The PDK used here is ASAP7 with modified .lib files: the timing, capacitance and power values were changed, while the .lef, .gds and wire RC files are unchanged. All results below are for the modified .lib, and differ from what the original PDK gives.

$ cat src/rtl/tsmem_pkg.sv
// ---------------------------------------------------------------------------
// tsmem_pkg
// Shared types and helpers for the timestamp-SRAM arbiter.
//   addr_w()   : address width needed for a w x h sensor array
//   state_t    : arbiter phase (optional clear sweep, then normal running)
//   gnt_t      : which requester was granted most recently
//   mem_cmd_t  : one SRAM command word for the default 346x260 geometry
// No ports (package).
// ---------------------------------------------------------------------------
package tsmem_pkg;

  function automatic int addr_w(input int w, input int h);
    return $clog2(w * h);
  endfunction

  localparam int TS_W_ADDR    = addr_w(346, 260);
  localparam int TS_WORD_SIZE = 18;

  typedef enum logic {S_CLEAR = 1'b0, S_RUN = 1'b1} state_t;

  typedef enum logic {GNT_RD = 1'b0, GNT_WR = 1'b1} gnt_t;

  typedef struct packed {
    logic                    cen;
    logic                    rw;
    logic [TS_W_ADDR-1:0]    addr1;
    logic [TS_W_ADDR-1:0]    addr2;
    logic [TS_WORD_SIZE-1:0] data;
  } mem_cmd_t;

endpackage

$ cat src/rtl/tsmem_arbiter_rr_arb2.sv
// ---------------------------------------------------------------------------
// rr_arb2
// Two-requester round-robin (read client vs. write client). When both ask in
// the same cycle, the one that did not win last time is served. Ready only
// looks at the other requester's valid, never at its own.
// Ports:
//   clk, rst        clock, synchronous active-high reset
//   en              arbitration allowed this cycle
//   req_rd, req_wr  request valids
//   rdy_rd, rdy_wr  ready toward each requester
//   gnt_rd, gnt_wr  one-hot (or zero) grant for this cycle
// ---------------------------------------------------------------------------
module rr_arb2
  import tsmem_pkg::*;
(
  input  logic clk,
  input  logic rst,
  input  logic en,
  input  logic req_rd,
  input  logic req_wr,
  output logic rdy_rd,
  output logic rdy_wr,
  output logic gnt_rd,
  output logic gnt_wr
);

  gnt_t last_grant;

  // Ready/grant: a requester is ready unless the other one is contending and
  // it is the other one's turn. The two readies are exclusive under contention.
  always_comb begin
    rdy_rd = 1'b0;
    rdy_wr = 1'b0;
    if (en) begin
      rdy_rd = !req_wr || (last_grant == GNT_WR);
      rdy_wr = !req_rd || (last_grant == GNT_RD);
    end else begin
      rdy_rd = 1'b0;
      rdy_wr = 1'b0;
    end
    gnt_rd = req_rd && rdy_rd;
    gnt_wr = req_wr && rdy_wr;
  end

  // Remember the most recent winner; reset favours read on first contention.
  always_ff @(posedge clk) begin
    if (rst) begin
      last_grant <= GNT_WR;
    end else if (gnt_rd) begin
      last_grant <= GNT_RD;
    end else if (gnt_wr) begin
      last_grant <= GNT_WR;
    end else begin
      last_grant <= last_grant;
    end
  end

endmodule

$ cat src/rtl/tsmem_arbiter.sv
// ---------------------------------------------------------------------------
// tsmem_arbiter
// Shares the dual-port timestamp SRAM between the patch-read client (two words
// per access) and the event-write client. Grants are round-robin, SRAM command
// pins come straight from registers, and read data returns MEM_LAT cycles
// after the command cycle.
// Optional build macro: TSMEM_CLEAR_EN -- after reset, sweep zeros into every
// address through port 1 before accepting requests.
// Ports:
//   clk, rst                      clock, synchronous active-high reset
//   rd_req_vld/rdy, rd_addr1/2    read request (two addresses)
//   rd_rsp_vld, rd_rsp_data1/2    read response, no backpressure
//   wr_req_vld/rdy, wr_addr/data  write request
//   read_data1_mem/2_mem          SRAM data outputs
//   cen, rw, addr_port1/2,
//   write_data_mem                SRAM command pins (registered)
//   init_done                     high once requests are accepted
// ---------------------------------------------------------------------------
module tsmem_arbiter
  import tsmem_pkg::*;
#(
  parameter int  DVS_WIDTH  = 346,
  parameter int  DVS_HEIGHT = 260,
  parameter int  WORD_SIZE  = 18,
  parameter int  MEM_LAT    = 1,
  localparam int W_ADDR     = addr_w(DVS_WIDTH, DVS_HEIGHT)
) (
  input  logic                 clk,
  input  logic                 rst,
  input  logic                 rd_req_vld,
  output logic                 rd_req_rdy,
  input  logic [W_ADDR-1:0]    rd_addr1,
  input  logic [W_ADDR-1:0]    rd_addr2,
  output logic                 rd_rsp_vld,
  output logic [WORD_SIZE-1:0] rd_rsp_data1,
  output logic [WORD_SIZE-1:0] rd_rsp_data2,
  input  logic                 wr_req_vld,
  output logic                 wr_req_rdy,
  input  logic [W_ADDR-1:0]    wr_addr,
  input  logic [WORD_SIZE-1:0] wr_data,
  input  logic [WORD_SIZE-1:0] read_data1_mem,
  input  logic [WORD_SIZE-1:0] read_data2_mem,
  output logic                 cen,
  output logic                 rw,
  output logic [W_ADDR-1:0]    addr_port1,
  output logic [W_ADDR-1:0]    addr_port2,
  output logic [WORD_SIZE-1:0] write_data_mem,
  output logic                 init_done
);

  state_t             state;
  logic               arb_en;
  logic               gnt_rd;
  logic               gnt_wr;
  logic               rd_issued;
  logic [MEM_LAT-1:0] vld_pipe;

`ifdef TSMEM_CLEAR_EN
  localparam int DEPTH = DVS_WIDTH * DVS_HEIGHT;

  logic [W_ADDR-1:0] clr_addr;

  // Clear sweep: one address per cycle, then hand over to normal running.
  always_ff @(posedge clk) begin
    if (rst) begin
      state    <= S_CLEAR;
      clr_addr <= '0;
    end else if (state == S_CLEAR) begin
      if (clr_addr == W_ADDR'(DEPTH - 1)) begin
        state <= S_RUN;
      end else begin
        clr_addr <= clr_addr + W_ADDR'(1);
      end
    end else begin
      state <= state;
    end
  end
`else
  // Without the sweep the arbiter is running as soon as reset is applied.
  always_ff @(posedge clk) begin
    if (rst) begin
      state <= S_RUN;
    end else begin
      state <= state;
    end
  end
`endif

  assign init_done = (state == S_RUN);

  // Requests issued while rst is high would be lost by the register reset,
  // so never acknowledge them.
  assign arb_en = (state == S_RUN) && !rst;

  rr_arb2 u_rr_arb2 (
    .clk    (clk),
    .rst    (rst),
    .en     (arb_en),
    .req_rd (rd_req_vld),
    .req_wr (wr_req_vld),
    .rdy_rd (rd_req_rdy),
    .rdy_wr (wr_req_rdy),
    .gnt_rd (gnt_rd),
    .gnt_wr (gnt_wr)
  );

  // SRAM command registers: a grant this cycle becomes the pin command next cycle.
  always_ff @(posedge clk) begin
    if (rst) begin
      cen            <= 1'b1;
      rw             <= 1'b0;
      addr_port1     <= '0;
      addr_port2     <= '0;
      write_data_mem <= '0;
`ifdef TSMEM_CLEAR_EN
    end else if (state == S_CLEAR) begin
      cen            <= 1'b0;
      rw             <= 1'b1;
      addr_port1     <= clr_addr;
      write_data_mem <= '0;
`endif
    end else if (gnt_rd) begin
      cen        <= 1'b0;
      rw         <= 1'b0;
      addr_port1 <= rd_addr1;
      addr_port2 <= rd_addr2;
    end else if (gnt_wr) begin
      // Port 2 is unused by writes and keeps its last address.
      cen            <= 1'b0;
      rw             <= 1'b1;
      addr_port1     <= wr_addr;
      write_data_mem <= wr_data;
    end else begin
      cen <= 1'b1;
    end
  end

  assign rd_issued = !cen && !rw;

  // Read-valid delay line: a read on the pins in cycle c reports valid in c+MEM_LAT.
  always_ff @(posedge clk) begin
    if (rst) begin
      vld_pipe <= '0;
    end else begin
      vld_pipe[0] <= rd_issued;
      for (int i = 1; i < MEM_LAT; i++) begin
        vld_pipe[i] <= vld_pipe[i-1];
      end
    end
  end

  assign rd_rsp_vld   = vld_pipe[MEM_LAT-1];
  assign rd_rsp_data1 = read_data1_mem;
  assign rd_rsp_data2 = read_data2_mem;

endmodule

$ cat config.mk
export PLATFORM = asap7
export DESIGN_NAME = tsmem_arbiter
export DESIGN_NICKNAME = d
export VERILOG_FILES = /design/src/rtl/tsmem_pkg.sv /design/src/rtl/tsmem_arbiter_rr_arb2.sv /design/src/rtl/tsmem_arbiter.sv
export SDC_FILE = /design/constraint.sdc
export NUM_CORES = 1
export LEC_CHECK = 0
export ABC_AREA = 0
export BUFFER_PORTS_ARGS = -buffer_cell BUFx4_ASAP7_75t_R
export CAP_MARGIN = 20
export CORE_MARGIN = 1
export CORE_UTILIZATION = 49
export CORNER = WC
export DETAILED_ROUTE_END_ITERATION = 8
export GPL_ROUTABILITY_DRIVEN = 0
export PLACE_DENSITY = 0.84
export SLEW_MARGIN = 15
export SYNTH_ARGS = -nofsm -noshare
export SYNTH_HDL_FRONTEND = slang
export SYNTH_SLANG_ARGS = --single-unit
export WC_NLDM_LIB_FILES = /design/modified/asap7sc7p5t_AO_RVT_SS_nldm_211120.lib /design/modified/asap7sc7p5t_INVBUF_RVT_SS_nldm_220122.lib /design/modified/asap7sc7p5t_OA_RVT_SS_nldm_211120.lib /design/modified/asap7sc7p5t_SIMPLE_RVT_SS_nldm_211120.lib /design/modified/asap7sc7p5t_SEQ_RVT_SS_nldm_220123.lib
$ cat constraint.sdc
# times in ps, capacitances in fF
create_clock -name clk -period 380 [get_ports clk]
set_input_delay 19 -clock clk [delete_from_list [all_inputs] [get_ports clk]]
set_output_delay 19 -clock clk [all_outputs]
set_load 1 [all_outputs]
$ cat asap7_excerpts/config.mk
# From asap7/config.mk (excerpt)
# The design's config.mk overrides what is set with ?=.
export DONT_USE_CELLS          = *x1p*_ASAP7* *xp*_ASAP7*
export DONT_USE_CELLS          += SDF* ICG*
export PLACE_DENSITY ?= 0.60
export MIN_ROUTING_LAYER       ?= M2
export MIN_CLK_ROUTING_LAYER   ?= M4
export MAX_ROUTING_LAYER       ?= M7
$ cat asap7_excerpts/tech.lef
# From asap7/lef/asap7_tech_1x_201209.lef (excerpt)
LAYER M2
  TYPE ROUTING ;
  DIRECTION HORIZONTAL ;
  WIDTH 0.018 ;
  PITCH 0.045 0.036 ;
END M2
LAYER M3
  TYPE ROUTING ;
  DIRECTION VERTICAL ;
  PITCH 0.036 ;
  WIDTH 0.018 ;
END M3
LAYER M4
  TYPE ROUTING ;
  DIRECTION HORIZONTAL ;
  PITCH 0.048 ;
  WIDTH 0.024 ;
END M4
LAYER M5
  TYPE ROUTING ;
  DIRECTION VERTICAL ;
  PITCH 0.048 ;
  WIDTH 0.024 ;
END M5
LAYER M6
  TYPE ROUTING ;
  DIRECTION HORIZONTAL ;
  PITCH 0.064 ;
  WIDTH 0.032 ;
END M6
LAYER M7
  TYPE ROUTING ;
  DIRECTION VERTICAL ;
  PITCH 0.064 ;
  WIDTH 0.032 ;
  TYPE ROUTING ;
  DIRECTION VERTICAL ;
END M7
# From asap7/lef/asap7sc7p5t_28_R_1x_220121a.lef (excerpt)
SITE asap7sc7p5t
  CLASS CORE ;
  SIZE 0.054 BY 0.270 ;
END asap7sc7p5t
$ cat asap7_excerpts/setRC.tcl
# From asap7/setRC.tcl (excerpt)
# kohm/um and fF/um, for estimates until the routed wires are extracted.
set_layer_rc -layer M2 -resistance 4.62311E-02 -capacitance 1.84542E-01
set_layer_rc -layer M3 -resistance 3.63251E-02 -capacitance 1.53955E-01
set_layer_rc -layer M4 -resistance 2.03083E-02 -capacitance 1.89434E-01
set_layer_rc -layer M5 -resistance 1.93005E-02 -capacitance 1.71593E-01
set_layer_rc -layer M6 -resistance 1.18619E-02 -capacitance 1.76146E-01
set_layer_rc -layer M7 -resistance 1.25311E-02 -capacitance 1.47030E-01
set_wire_rc -signal -resistance 3.23151E-02 -capacitance 1.73323E-01
set_wire_rc -clock -resistance 5.13971E-02 -capacitance 1.44549E-01
$ cat asap7_excerpts/modified/cells.lib
/* modified .lib: these are not the original PDK's values */
/* An excerpt, not the whole library; the values are the modified ones that the flow read. Cells:
   for some kinds of gate, the type with the most total area after synthesis of run 1. Some cells of
   the worst setup path after layout of run 1 are included. Some of that path's arcs have their
   delay table, with only the index points near the path's slews and loads. Further tables are
   examples, with their first few index points only. Units and nominal conditions, the same in each
   file, are given once. Everything else is left out. */
/* /design/modified/asap7sc7p5t_AO_RVT_SS_nldm_211120.lib (modified) */
library (asap7sc7p5t_AO_RVT_SS_nldm_211120) {
  delay_model : table_lookup;
  capacitive_load_unit (1,ff);
  leakage_power_unit : "1pW";
  time_unit : "1ps";
  voltage_unit : "1V";
  nom_voltage : 0.63;
  lu_table_template (delay_template_7x7_x1) {
    variable_1 : input_net_transition;
    variable_2 : total_output_net_capacitance;
  }
  cell (AO21x1_ASAP7_75t_R) {
    area : 0.08748;
    leakage_power () {
      value : 989.253;
    }
    pin (Y) {
      direction : output;
      function : "(A1 * A2) + (B)";
      timing () {
        related_pin : "A1";
        timing_sense : positive_unate;
        timing_type : combinational;
        cell_rise (delay_template_7x7_x1) {
          index_1 ("5, 10, 20");
          index_2 ("0.72, 1.44, 2.88");
          values ( \
            "15.6995, 19.0402, 25.1951", \
            "16.5028, 19.8456, 25.9996", \
            "18.0567, 21.3776, 27.5337" \
          );
        }
      }
    }
    pin (A1) {
      direction : input;
      capacitance : 0.38588;
    }
    pin (A2) {
      direction : input;
      capacitance : 0.396189;
    }
    pin (B) {
      direction : input;
      capacitance : 0.396856;
    }
  }
}
/* /design/modified/asap7sc7p5t_INVBUF_RVT_SS_nldm_220122.lib (modified) */
library (asap7sc7p5t_INVBUF_RVT_SS_nldm_211120) {
  lu_table_template (delay_template_7x7_x1) {
    variable_1 : input_net_transition;
    variable_2 : total_output_net_capacitance;
  }
  power_lut_template (power_template_7x7_x1) {
    variable_1 : input_transition_time;
    variable_2 : total_output_net_capacitance;
  }
  cell (BUFx2_ASAP7_75t_R) {
    area : 0.0729;
    leakage_power () {
      value : 1489.86;
    }
    pin (Y) {
      direction : output;
      function : "A";
      internal_power () {
        related_pin : "A";
        rise_power (power_template_7x7_x1) {
          index_1 ("5, 10");
          index_2 ("1.44, 2.88");
          values ( \
            "0.191708, 0.200439", \
            "0.189057, 0.197497" \
          );
        }
      }
    }
    pin (A) {
      direction : input;
      capacitance : 0.38494;
    }
  }
  cell (BUFx3_ASAP7_75t_R) {
    area : 0.08748;
    pin (Y) {
      direction : output;
      function : "A";
      timing () {
        related_pin : "A";
        timing_sense : positive_unate;
        timing_type : combinational;
        cell_rise (delay_template_7x7_x1) {
          index_1 ("80, 160, 320");
          index_2 ("5.76, 11.52, 23.04");
          values ( \
            "32.0512, 39.5655, 54.1716", \
            "40.3676, 47.8498, 62.5347", \
            "51.7608, 59.3965, 73.9176" \
          );
        }
      }
    }
    pin (A) {
      direction : input;
      capacitance : 0.446657;
    }
  }
  cell (INVx1_ASAP7_75t_R) {
    area : 0.04374;
    leakage_power () {
      value : 657.657;
    }
    pin (Y) {
      direction : output;
      function : "!A";
      timing () {
        related_pin : "A";
        timing_sense : negative_unate;
        timing_type : combinational;
        cell_rise (delay_template_7x7_x1) {
          index_1 ("5, 10, 20");
          index_2 ("0.72, 1.44, 2.88");
          values ( \
            "6.95522, 10.2363, 16.7151", \
            "8.19385, 11.4976, 17.9838", \
            "10.647, 14.0202, 20.5209" \
          );
        }
      }
    }
    pin (A) {
      direction : input;
      capacitance : 0.463013;
    }
  }
}
/* /design/modified/asap7sc7p5t_OA_RVT_SS_nldm_211120.lib (modified) */
library (asap7sc7p5t_OA_RVT_SS_nldm_211120) {
  lu_table_template (delay_template_7x7_x1) {
    variable_1 : input_net_transition;
    variable_2 : total_output_net_capacitance;
  }
  power_lut_template (power_template_7x7_x1) {
    variable_1 : input_transition_time;
    variable_2 : total_output_net_capacitance;
  }
  cell (OA211x2_ASAP7_75t_R) {
    area : 0.11664;
    pin (Y) {
      direction : output;
      function : "(A1 * B * C) + (A2 * B * C)";
      timing () {
        related_pin : "A1";
        timing_sense : positive_unate;
        timing_type : combinational;
        cell_rise (delay_template_7x7_x1) {
          index_1 ("20, 40, 80");
          index_2 ("11.52, 23.04");
          values ( \
            "70.4499, 103.686", \
            "76.0255, 109.34", \
            "85.851, 119.165" \
          );
        }
      }
    }
    pin (A1) {
      direction : input;
      capacitance : 0.393691;
    }
    pin (A2) {
      direction : input;
      capacitance : 0.418821;
    }
    pin (B) {
      direction : input;
      capacitance : 0.3175;
    }
    pin (C) {
      direction : input;
      capacitance : 0.326386;
    }
  }
  cell (OA31x2_ASAP7_75t_R) {
    area : 0.2187;
    leakage_power () {
      value : 2756.29;
    }
    pin (Y) {
      direction : output;
      function : "(A1 * B1) + (A2 * B1) + (A3 * B1)";
      timing () {
        related_pin : "A3";
        timing_sense : positive_unate;
        timing_type : combinational;
        cell_rise (delay_template_7x7_x1) {
          index_1 ("10, 20");
          index_2 ("1.44, 2.88");
          values ( \
            "33.6238, 39.0942", \
            "36.2182, 41.6739" \
          );
        }
      }
      internal_power () {
        related_pin : "B1";
        when : "(!A1 * !A2 * A3)";
        rise_power (power_template_7x7_x1) {
          index_1 ("5, 10, 20");
          index_2 ("1.44, 2.88, 5.76");
          values ( \
            "0.137822, 0.142728, 0.14784", \
            "0.136596, 0.14113, 0.146515", \
            "0.134901, 0.139285, 0.144638" \
          );
        }
      }
    }
    pin (A1) {
      direction : input;
      capacitance : 0.7144;
    }
    pin (A2) {
      direction : input;
      capacitance : 0.718106;
    }
    pin (A3) {
      direction : input;
      capacitance : 0.873558;
    }
    pin (B1) {
      direction : input;
      capacitance : 0.405557;
    }
  }
}
/* /design/modified/asap7sc7p5t_SIMPLE_RVT_SS_nldm_211120.lib (modified) */
library (asap7sc7p5t_SIMPLE_RVT_SS_nldm_211120) {
  lu_table_template (delay_template_7x7_x1) {
    variable_1 : input_net_transition;
    variable_2 : total_output_net_capacitance;
  }
  cell (AND2x2_ASAP7_75t_R) {
    area : 0.08748;
    leakage_power () {
      value : 2010.03;
    }
    pin (Y) {
      direction : output;
      function : "(A * B)";
      timing () {
        related_pin : "B";
        timing_sense : positive_unate;
        timing_type : combinational;
        cell_rise (delay_template_7x7_x1) {
          index_1 ("40, 80");
          index_2 ("1.44, 2.88, 5.76");
          values ( \
            "28.9743, 33.1504, 40.5453", \
            "35.7928, 40.0922, 47.6289" \
          );
        }
      }
    }
    pin (A) {
      direction : input;
      capacitance : 0.326672;
    }
    pin (B) {
      direction : input;
      capacitance : 0.357983;
    }
  }
  cell (NAND2x2_ASAP7_75t_R) {
    area : 0.1458;
    leakage_power () {
      value : 1978.6;
    }
    pin (Y) {
      direction : output;
      function : "(!A) + (!B)";
      timing () {
        related_pin : "A";
        timing_sense : negative_unate;
        timing_type : combinational;
        cell_rise (delay_template_7x7_x1) {
          index_1 ("5, 10");
          index_2 ("1.44, 2.88");
          values ( \
            "9.58643, 12.6341", \
            "10.6082, 13.7028" \
          );
        }
      }
    }
    pin (A) {
      direction : input;
      capacitance : 1.6121;
    }
    pin (B) {
      direction : input;
      capacitance : 1.71985;
    }
  }
  cell (NOR3x1_ASAP7_75t_R) {
    area : 0.16038;
    leakage_power () {
      value : 1813.05;
    }
    pin (Y) {
      direction : output;
      function : "(!A * !B * !C)";
      timing () {
        related_pin : "A";
        timing_sense : negative_unate;
        timing_type : combinational;
        cell_rise (delay_template_7x7_x1) {
          index_1 ("5, 10, 20");
          index_2 ("0.72, 1.44, 2.88");
          values ( \
            "10.5612, 14.2208, 21.3371", \
            "11.3711, 15.0704, 22.2252", \
            "13.3476, 16.9443, 24.1783" \
          );
        }
      }
    }
    pin (A) {
      direction : input;
      capacitance : 1.02642;
    }
    pin (B) {
      direction : input;
      capacitance : 0.994962;
    }
    pin (C) {
      direction : input;
      capacitance : 0.957513;
    }
  }
  cell (OR2x2_ASAP7_75t_R) {
    area : 0.08748;
    leakage_power () {
      value : 1481.14;
    }
    pin (Y) {
      direction : output;
      function : "(A) + (B)";
      timing () {
        related_pin : "A";
        timing_sense : positive_unate;
        timing_type : combinational;
        cell_rise (delay_template_7x7_x1) {
          index_1 ("5, 10, 20");
          index_2 ("1.44, 2.88, 5.76");
          values ( \
            "20.9387, 25.1978, 32.9065", \
            "22.4502, 26.7053, 34.4382", \
            "25.3142, 29.5583, 37.2727" \
          );
        }
      }
    }
    pin (A) {
      direction : input;
      capacitance : 0.421;
    }
    pin (B) {
      direction : input;
      capacitance : 0.433271;
    }
  }
  cell (TIEHIx1_ASAP7_75t_R) {
    area : 0.04374;
    leakage_power () {
      value : 0.835105;
    }
    pin (H) {
      direction : output;
      function : "1";
    }
  }
}
/* /design/modified/asap7sc7p5t_SEQ_RVT_SS_nldm_220123.lib (modified) */
library (asap7sc7p5t_SEQ_RVT_SS_nldm_220123) {
  lu_table_template (delay_template_7x7) {
    variable_1 : input_net_transition;
    variable_2 : total_output_net_capacitance;
  }
  power_lut_template (passive_power_template_7x1) {
    variable_1 : input_transition_time;
  }
  cell (DFFHQNx1_ASAP7_75t_R) {
    area : 0.2916;
    leakage_power () {
      value : 2896.38;
    }
    pin (QN) {
      direction : output;
      function : "IQN";
      timing () {
        related_pin : "CLK";
        timing_sense : non_unate;
        timing_type : rising_edge;
        cell_rise (delay_template_7x7) {
          index_1 ("20, 40, 80, 160");
          index_2 ("1.44, 2.88");
          values ( \
            "59.8686, 69.0033", \
            "64.8313, 73.9658", \
            "72.394, 81.5308", \
            "83.1273, 92.264" \
          );
        }
      }
    }
    pin (CLK) {
      direction : input;
      capacitance : 0.401974;
      internal_power () {
        when : "(!D * !QN)";
        fall_power (passive_power_template_7x1) {
          index_1 ("5, 10");
          values ( \
            "0.636336, 0.633371" \
          );
        }
      }
    }
    pin (D) {
      direction : input;
      capacitance : 0.472253;
    }
    ff (IQN,IQNN) {
      clocked_on : "CLK";
      next_state : "!D";
    }
  }
}
# results with the modified .lib
* The excerpt's cells in the synthesized netlist of run 1 *
cells by type
  cell                           count  area of all instances (sq um)
  DFFHQNx1                       56     16.330
  BUFx2                          65     4.738
  OA31x2                         17     3.718
  NOR3x1                         20     3.208
  AO21x1                         35     3.062
  INVx1                          56     2.449
  AND2x2                         17     1.487
  BUFx3                          6      0.525
  OA211x2                        2      0.233
  OR2x2                          2      0.175
  NAND2x2                        1      0.146
  TIEHIx1                        1      0.044
  types not in the excerpt (10)  60     6.065
  total                          338    42.180

* Slew, load and delay along the final worst setup path of run 1 *
Extracted parasitics: loads include the wires, and delays are computed at the effective capacitance, not at the whole load.

start of the path
  kind = register to register
  clock arrival at the launching flip-flop = 48.8 ps

arc by arc
  cell      timing arc  edges         input wire delay (ps)  input slew (ps)  fanout  load (fF)  cell delay (ps)
  DFFHQNx1  CLK to QN   rise to rise  0.0                    44.8             4       2.78       74.2
  OA211x2   A1 to Y     rise to rise  0.2                    42.3             17      12.07      77.3
  BUFx3     A to Y      rise to rise  0.3                    88.1             20      13.26      40.8
  AND2x2    B to Y      rise to rise  4.7                    46.2             1       0.99       28.7
  OA31x2    A3 to Y     rise to rise  0.1                    11.8             1       0.76       31.5

at the end point
  arrival = 306.5 ps
  data required time = 411.4 ps
  slack = 104.9 ps

# results with the modified .lib
==> out/results.ini, run 1 <==
[drt]
wl_m4_microns=126
drc_errors=0
wl_m3_microns=379
first_pass_iters=2
num_vias=3029
drt-total-wl_microns=876
via_per_inst=5.97
routedWlPerCell_microns=1.73
drtIter0Drc=63
detail-route-antenna-nets=0
wl_m2_microns=303

[global_route]
m3_usage_pct=14.5
grt_pass1_wl_microns=1330
grt_pass1_vias=3040
m2_usage_pct=16.1
grt_use_m4_pct=5.59
grt_overflow=0
top_usage_layer=M2
grtUsageTotal_pct=8.07
grt_max_degree=36

[cells_and_area]
mostFrequentLayoutCells=130 x BUFx4, 56 x INVx1, 56 x DFFHQNx1, 42 x BUFx2, 35 x AO21x1
drive_above_1_share_pct=57.4
synthToLayoutAreaGrowth_pct=30.6
fin_nets=547
final_common_cell=BUFx4
num_antenna_cells=0

[worst_setup_path]
arrival_ps=307
crit_path_end_kind=flop
crit_required_ps=411
cp_max_fo=20
critPathMaxStageDelay_ps=77
cp_slowest_cell=OA211x2
cp_top_family=compound AO/OA/AOI/OAI gates
r2r-end=addr_port1[11]
worst_setup_path_start_kind=flop
cp.buffers_inverters=1
worstReg2RegStart=u_rr_arb2.last_grant
r2r_cells=4
rrSetupSlack_ps=105
worstPathCellList=OA211x2 > BUFx3 > AND2x2 > OA31x2
worstSetupPathType=flop to flop

[die]
ios=203
die_w_microns=11.3
core_sq_um=84.8
dieArea_sq_um=127
floorplan.initialDensity_pct=49.8
rows=34
die_h_microns=11.3

[yosys]
netlist_area_sq_um=42.2
synth_area_leaders=DFFHQNx1 39%, BUFx2 11%, OA31x2 8.8%, OA21x2 8.0%, NOR3x1 7.6%
avgSynthCellArea_sq_um=0.125
netlist_instances=338
synth_top_area_cell=DFFHQNx1
yosys_register_bits=56
synth.net_count=447
seq_area_frac_synth_pct=38.7
yosysWarnings=1
ys_types=22
synth_top_area_share_pct=38.7

[clock_tree]
cts_root_buf=BUFx2
path_clk_slew_ps=45
cts_sinks=56
worstSkewPairLatency_ps=49
cts-buffers-inserted=5
cts_setup_buffers=0
cts_buffer_depth=2
cts_tree=done
htree_levels=2

[timing]
tns_ps=0
tightest_slew_ps=116
rsz0062_at_grt=no
skew_ps=7.23
setup_viol=0
finalCriticalPeriod_ps=275
slew_viol_final=0
max_freq_mhz=3640
relSlewSlack_pct=63.9
finalCritPeriodShare_pct=72.4
finalHoldViolCount=0

[placement]
port_buffers=129
hpwl_microns=649

[hold_path]
worstHoldPathType=primary input to flop
whs_endpoint=u_rr_arb2.last_grant
min_from=wr_req_vld
hold_depth=3

[outcome]
status=finished, final reports clean

[power]
p_leak_nw=642
total_power_uw=387
powerDensity_nw_per_um2=7030
peakVddDrop_mv=2.23

[flow_run]
cap_violations=0

-- layer usage --
| layer | share of wire (%) | up-vias |
|---|---|---|
| M1 | - | 1206 |
| M2 | 35 | 1467 |
| M3 | 43 | 228 |
| M4 | 14 | 106 |
| M5 | 7.1 | 22 |
| M6 | 0.46 | 0 |
| M7 | 0 | - |
-- worst reg2reg max path, stage delays in order (launching register included) --
cell	delay, ps
DFFHQNx1	74
OA211x2	77
BUFx3	41
AND2x2	33
OA31x2	32
-- kinds of logic (layout without fill, tap and decap cells) --
kind of cell           Yosys count  after routing  synth area share (%)
buffers and inverters          134            235                  20.3
other                            1              1                 0.104
DFF                             56             56                  38.7
AOI/OAI and AO/OA               89             89                  25.2
and+or+nand+nor                 58             58                  15.8
-- Yosys cell counts --
cell type and instances:
BUFx4f 1, NOR2x1 16, OA211x2 2, DFFHQNx1 56, BUFx6f 3, AO21x1 35
TIEHIx1 1, AOI21x1 1, BUFx3 6, AND2x4 1, BUFx4 2, OR2x2 2
INVx1 56, OA21x2 33, NAND2x2 1, OAI21x1 1, AND2x2 17, BUFx2 65
NOR3x1 20, OA31x2 17, AND3x1 1, INVx3 1
-- worst max path at each step --
stage	startpoint	endpoint	cells after the start
after floorplan	u_rr_arb2.last_grant	addr_port1[12]	5
after global placement	rst	addr_port1[7]	6
after detailed placement	rst	addr_port1[7]	6
after CTS	u_rr_arb2.last_grant	addr_port1[11]	4
after global routing	u_rr_arb2.last_grant	addr_port1[11]	4
final	u_rr_arb2.last_grant	addr_port1[11]	4
-- where the power goes --
group	internal, mW	leakage (nW)	switching [mW]
logic	0.0716	487	0.0277
clock network	0.0289	8.91	0.0382
registers	0.214	146	0.00582
total	0.315	642	0.0717
-- through the flow --
stage / setup slack [ps] / hold WS [ps] / util (%) / area (sq um) / std cells
after floorplan: 161 / 16.0 / - / 42.2 / 338
after global placement: 118 / 38.0 / 60.9 / 51.7 / 462
after detailed placement: 112 / 38.0 / 60.9 / 51.7 / 462
after CTS: 108 / 0.0554 / 63.5 / 53.8 / 490
after global routing: 95.6 / 0.400 / 65.0 / 55.1 / 507
final: 105 / 1.30 / 65.0 / 55.1 / 507
-- state kept, by name, indices dropped and copies added, names as in the netlist --
signal / flops
rd_rsp_vld: 1
write_data_mem: 18
cen: 1
u_rr_arb2.last_grant: 1
rw: 1
addr_port1: 17
addr_port2: 17
-- what timing repair did --
item	in CTS	in global routing
hold endpoints to repair	19	17
resized for setup	0	0
hold buffers	20	17
-- final cells by class --
cell class              instances  area [sq um]
fillers                       429          29.7
well taps                      68          1.98
tie cells                       1        0.0437
multi-input cells             147          17.3
repair buffers                170          16.2
clock inverters                 1         0.102
flip-flops and latches         56          16.3
clock buffers                   7         0.612
inverters                      57          2.52
(Power assumes the default switching activity.)
==> inputs of run 2 (changes only) <==
Settings changed: CORE_UTILIZATION 49 to 41, PLACE_DENSITY 0.84 to 0.75.
Clock period 380 ps to 220 ps, I/O delays scaled along.
# results with the modified .lib
==> run 2 against run 1 <==
  * Design area rose by 10%
  * Critical path type unchanged
  * Routed wire length rose by 11%
  * Clock power rose by 98%
  * Highest routed layer unchanged
  * Combinational power rose by 98%
==> out/results.ini, run 2 (synthesized netlist as in run 1, its figures left out) <==
[placement]
port_buffers=129
place_ws_ps=6.05
hpwl_microns=676
placed_area_sq_um=52.8

[timing]
holdWs_ps=3.47
max_freq_mhz=4670
finalHoldViolCount=0
tightest_slew_ps=75.8
slew_viol_final=0
setup_viol=0
skew_ps=6.72
relSlewSlack_pct=76.3
finalCritPeriodShare_pct=97.3
finalCriticalPeriod_ps=214
rsz0062_at_grt=no
fin_ws_ps=5.83
tns_ps=0

[clock_tree]
path_clk_slew_ps=52
cts_root_buf=BUFx2
cts-buffers-inserted=5
cts_sinks=56
cts_buffer_depth=2
htree_levels=2
cts_tree=done
worstSkewPairLatency_ps=50

[hold_path]
worstHoldPathType=primary input to flop

[die]
core_sq_um=101
rows=37
die_h_microns=12.1
die_w_microns=12.1
dieArea_sq_um=147
floorplan.initialDensity_pct=41.8
ios=203

[cells_and_area]
synthToLayoutAreaGrowth_pct=44.1
fin_area_sq_um=60.8
largest_register_ffs=18
final_common_cell=BUFx4
regMostFlops=write_data_mem
mostFrequentLayoutCells=129 x BUFx4, 75 x BUFx2, 56 x INVx1, 56 x DFFHQNx1, 35 x AO21x1
top_regs=write_data_mem (18), addr_port1 (17), addr_port2 (17)
num_antenna_cells=0
fin_nets=599
drive_above_1_share_pct=61.9

[worst_setup_path]
cp_slowest_cell=DFFHQNx1
arrival_ps=248
worstSetupPathType=flop to flop
cp_max_fo=6
worstReg2RegStart=u_rr_arb2.last_grant
r2r-end=addr_port1[15]
rrSetupSlack_ps=6
r2r_cells=4
crit_required_ps=254
critPathMaxStageDelay_ps=64
worst_setup_path_start_kind=flop
crit_path_end_kind=flop
worstPathCellList=OA211x2 > BUFx6f > NOR3x1 > OA31x2
cp-startpoint=u_rr_arb2.last_grant
worstSetupEndpoint=addr_port1[15]

[outcome]
status=finished, final reports clean

[power]
peakVddDrop_mv=4.59
clockPowerShare_pct=18.7
power_switching_share_pct=19.3
total_power_uw=711
powerDensity_nw_per_um2=11700
p_leak_nw=727
power_switching_uw=137
comb_power_share_pct=27.8
p_int_uw=572
pwr-share-seq_pct=53.4

[drt]
routedWlPerCell_microns=1.72
via_per_inst=5.70
detail-route-antenna-nets=0
num_vias=3218
drc_errors=0
drtIter0Drc=26
first_pass_iters=2
drt-total-wl_microns=969

[flow_run]
cap_violations=0

[global_route]
grt_pass1_wl_microns=1480
grt_pass1_vias=3320
grt_overflow=0
grtUsageTotal_pct=7.57
grt_max_degree=36

run 2: how the worst min path moves through the flow:
stage	to	from	depth (start not counted)	slack [ps]
after floorplan	u_rr_arb2.last_grant	rd_req_vld	1	8
after global placement	rd_rsp_data1[2]	read_data1_mem[2]	0	22
after detailed placement	rd_rsp_data1[2]	read_data1_mem[2]	0	22
after CTS	u_rr_arb2.last_grant	rst	4	0.1
after global routing	addr_port2[2]	rd_addr2[2]	3	0.1
final	addr_port2[2]	rd_addr2[2]	3	3
run 2: area by class of cell:
| cell class | instances | area, sq um |
|---|---|---|
| timing repair buffer | 221 | 21.0 |
| tap | 74 | 2.16 |
| clock buffer | 6 | 0.627 |
| multi-input combinational | 148 | 17.4 |
| fill | 498 | 40.1 |
| inverter | 57 | 2.52 |
| tie | 1 | 0.0437 |
| clock inverter | 2 | 0.642 |
| sequential | 56 | 16.3 |
run 2: metrics by stage:
step / util, % / std cells
after floorplan: - / 338
final: 60.3 / 565
after global placement: 52.3 / 475
after detailed placement: 52.3 / 475
after CTS: 58.1 / 542
after global routing: 60.3 / 565
run 2: worst max-delay path, delay by kind of cell, from the launching register on:
| family | cells | cell delay (ps) |
|---|---|---|
| buf+inv | 1 | 23 |
| simple gates | 1 | 16 |
| compound gates | 2 | 95 |
| flops | 1 | 64 |
run 2: power groups by stage:
stage / combinational, mW / sequential [mW] / clock, mW
3_5_place_dp: 0.167 / 0.393 / 0
3_3_place_gp: 0.166 / 0.393 / 0
6_report: 0.198 / 0.380 / 0.133
5_1_grt: 0.206 / 0.381 / 0.142
2_1_floorplan: 0.0995 / 0.392 / 0
4_1_cts: 0.187 / 0.380 / 0.135
run 2: repair_timing:
| item | in CTS | in global routing |
|---|---|---|
| setup endpoints to repair | 7 | 20 |
| gates cloned | 0 | 4 |
| resized for setup | 0 | 7 |
| setup buffers | 3 | 5 |
| pin swaps | 2 | 4 |
| hold buffers | 56 | 14 |
| hold endpoints to repair | 36 | 14 |
run 2: per-layer routing:
metal	wire [microns]	track usage (%)
M4	123	4.97
M5	64	3.14
M3	432	14.1
M2	346	15.0
M7	0	0
M6	2	0.381
==> inputs of run 3 (changes only) <==
Settings changed: CORE_UTILIZATION 41 to 49, PLACE_DENSITY 0.75 to 0.84.
Clock period 220 ps to 260 ps, I/O delays scaled along.
# results with the modified .lib
==> run 3 against run 2 <==
  * Design area fell by 6.8%
  * Sequential share of layout area rose by 1.9 points
  * Count of clock-buffer cells in the layout rose by 1
  * Maximum frequency fell by 8.4%
  * Worst hold slack improved by 2.7 ps
  * Largest power group unchanged
==> out/results.ini, run 3 (synthesized netlist as in run 1, its figures left out) <==
[outcome]
status=finished, final reports clean

[clock_tree]
path_clk_slew_ps=41
cts_sinks=56
worstSkewPairLatency_ps=47
cts_buffer_depth=2
htree_levels=2
cts-buffers-inserted=5
cts_tree=done
cts_root_buf=BUFx2
cts_setup_buffers=0

[power]
peakVddDrop_mv=3.35
powerDensity_nw_per_um2=10100
p_leak_nw=660
total_power_uw=572

[cells_and_area]
drive_above_1_share_pct=59.3
final_common_cell=BUFx4
synthToLayoutAreaGrowth_pct=34.4
fin_nets=568
fillCellCount=412
largest_register_ffs=18
regMostFlops=write_data_mem
mostFrequentLayoutCells=130 x BUFx4, 61 x BUFx2, 56 x INVx1, 56 x DFFHQNx1, 35 x AO21x1
num_antenna_cells=0
top_regs=write_data_mem (18), addr_port1 (17), addr_port2 (17)

[worst_setup_path]
cp.buffers_inverters=0
cp_max_fo=35
crit_required_ps=293
critPathMaxStageDelay_ps=75
worstPathCellList=AOI21x1 > AND2x4 > AO21x1 > OA21x2
worst_setup_path_start_kind=flop
worstSetupPathType=flop to flop
cp_slowest_cell=DFFHQNx1
arrival_ps=267
cp_top_family=compound AO/OA/AOI/OAI gates
crit_path_end_kind=flop
rrSetupSlack_ps=26

[global_route]
grtUsageTotal_pct=8.73
grt_pass1_wl_microns=1430
grt_max_degree=39
grt_overflow=0
grt_pass1_vias=3238

[hold_path]
worstHoldPathType=primary input to flop

[drt]
via_per_inst=5.79
num_vias=3055
wl_m2_microns=306
drc_errors=0
routedWlPerCell_microns=1.70
first_pass_iters=2
detail-route-antenna-nets=0
drtIter0Drc=23
wl_m4_microns=119
drt-total-wl_microns=897
wl_m3_microns=395

[die]
die_w_microns=11.3
dieArea_sq_um=127
ios=203
floorplan.initialDensity_pct=49.8
rows=34
die_h_microns=11.3
core_sq_um=84.8

[timing]
skew_ps=4.47
finalHoldViolCount=0
setup_viol=0
slew_viol_final=0
rsz0062_at_grt=no
relSlewSlack_pct=72.7
tightest_slew_ps=87.3
finalCritPeriodShare_pct=89.9
tns_ps=0
finalCriticalPeriod_ps=234
max_freq_mhz=4280

[placement]
port_buffers=129
hpwl_microns=639

[flow_run]
cap_violations=0

run 3: cell count changes in the layout (fill, tap and decap cells not counted), sizes merged:
cell	change
CKINVDC	-2
BUF	-29
AND2	-1
INV	+1
run 3: power breakdown:
part	switching (mW)	internal (mW)
registers	0.00850	0.313
clock network	0.0567	0.0422
logic	0.0414	0.110
run 3: path summary, 6_finish.rpt:
path	start	depth (start not counted)	endpoint
max reg2reg	u_rr_arb2.last_grant	4	addr_port2[13]
min	rst	4	u_rr_arb2.last_grant
min reg2reg	rw	1	rd_rsp_vld
max	u_rr_arb2.last_grant	4	addr_port2[13]
run 3: worst min-delay path, delay by kind of cell:
kind	cells	cell delay [ps]
buffers and inverters	2	37
AO/OA/AOI/OAI	2	24
run 3: repair_timing:
| item | in CTS | in global routing |
|---|---|---|
| gates resized for setup | 0 | 0 |
| endpoints found under the hold margin | 36 | 0 |
| hold buffers | 56 | 0 |
run 3: per-layer routing:
layer  GRT usage [%]  vias up  part of all wire, %
M1                 -     1248                    -
M2              16.7     1477                   34
M3              16.9      205                   44
M4              5.17      105                   13
M5              3.85       20                  8.0
M6             0.568        0                 0.45
M7                 0        -                    0
run 3: through the flow:
step | instance area [sq um] | instances | setup WS [ps] | util (%) | hold slack, ps
6_report | 56.7 | 528 | 26.2 | 66.9 | 6.21
5_1_grt | 56.7 | 528 | 17.6 | 66.9 | 4.83
4_1_cts | 56.7 | 528 | 27.0 | 66.9 | 6.53
3_5_place_dp | 51.9 | 464 | 31.3 | 61.2 | 26.0
3_3_place_gp | 51.9 | 464 | 35.5 | 61.2 | 26.0
2_1_floorplan | 42.2 | 338 | 40.7 | - | 9.99
run 3: final cells by class:
cell class                      count  area [sq um]  share of cell area [%]
Inverter                           57          2.52                    4.45
Sequential cell                    56          16.3                    28.8
Multi-Input combinational cell    147          17.3                    30.5
Tie cell                            1        0.0437                  0.0772
Clock inverter                      1         0.102                   0.180
Clock buffer                        7         0.612                    1.08
Tap cell                           68          1.98                    3.50
Timing Repair Buffer              191          17.8                    31.5
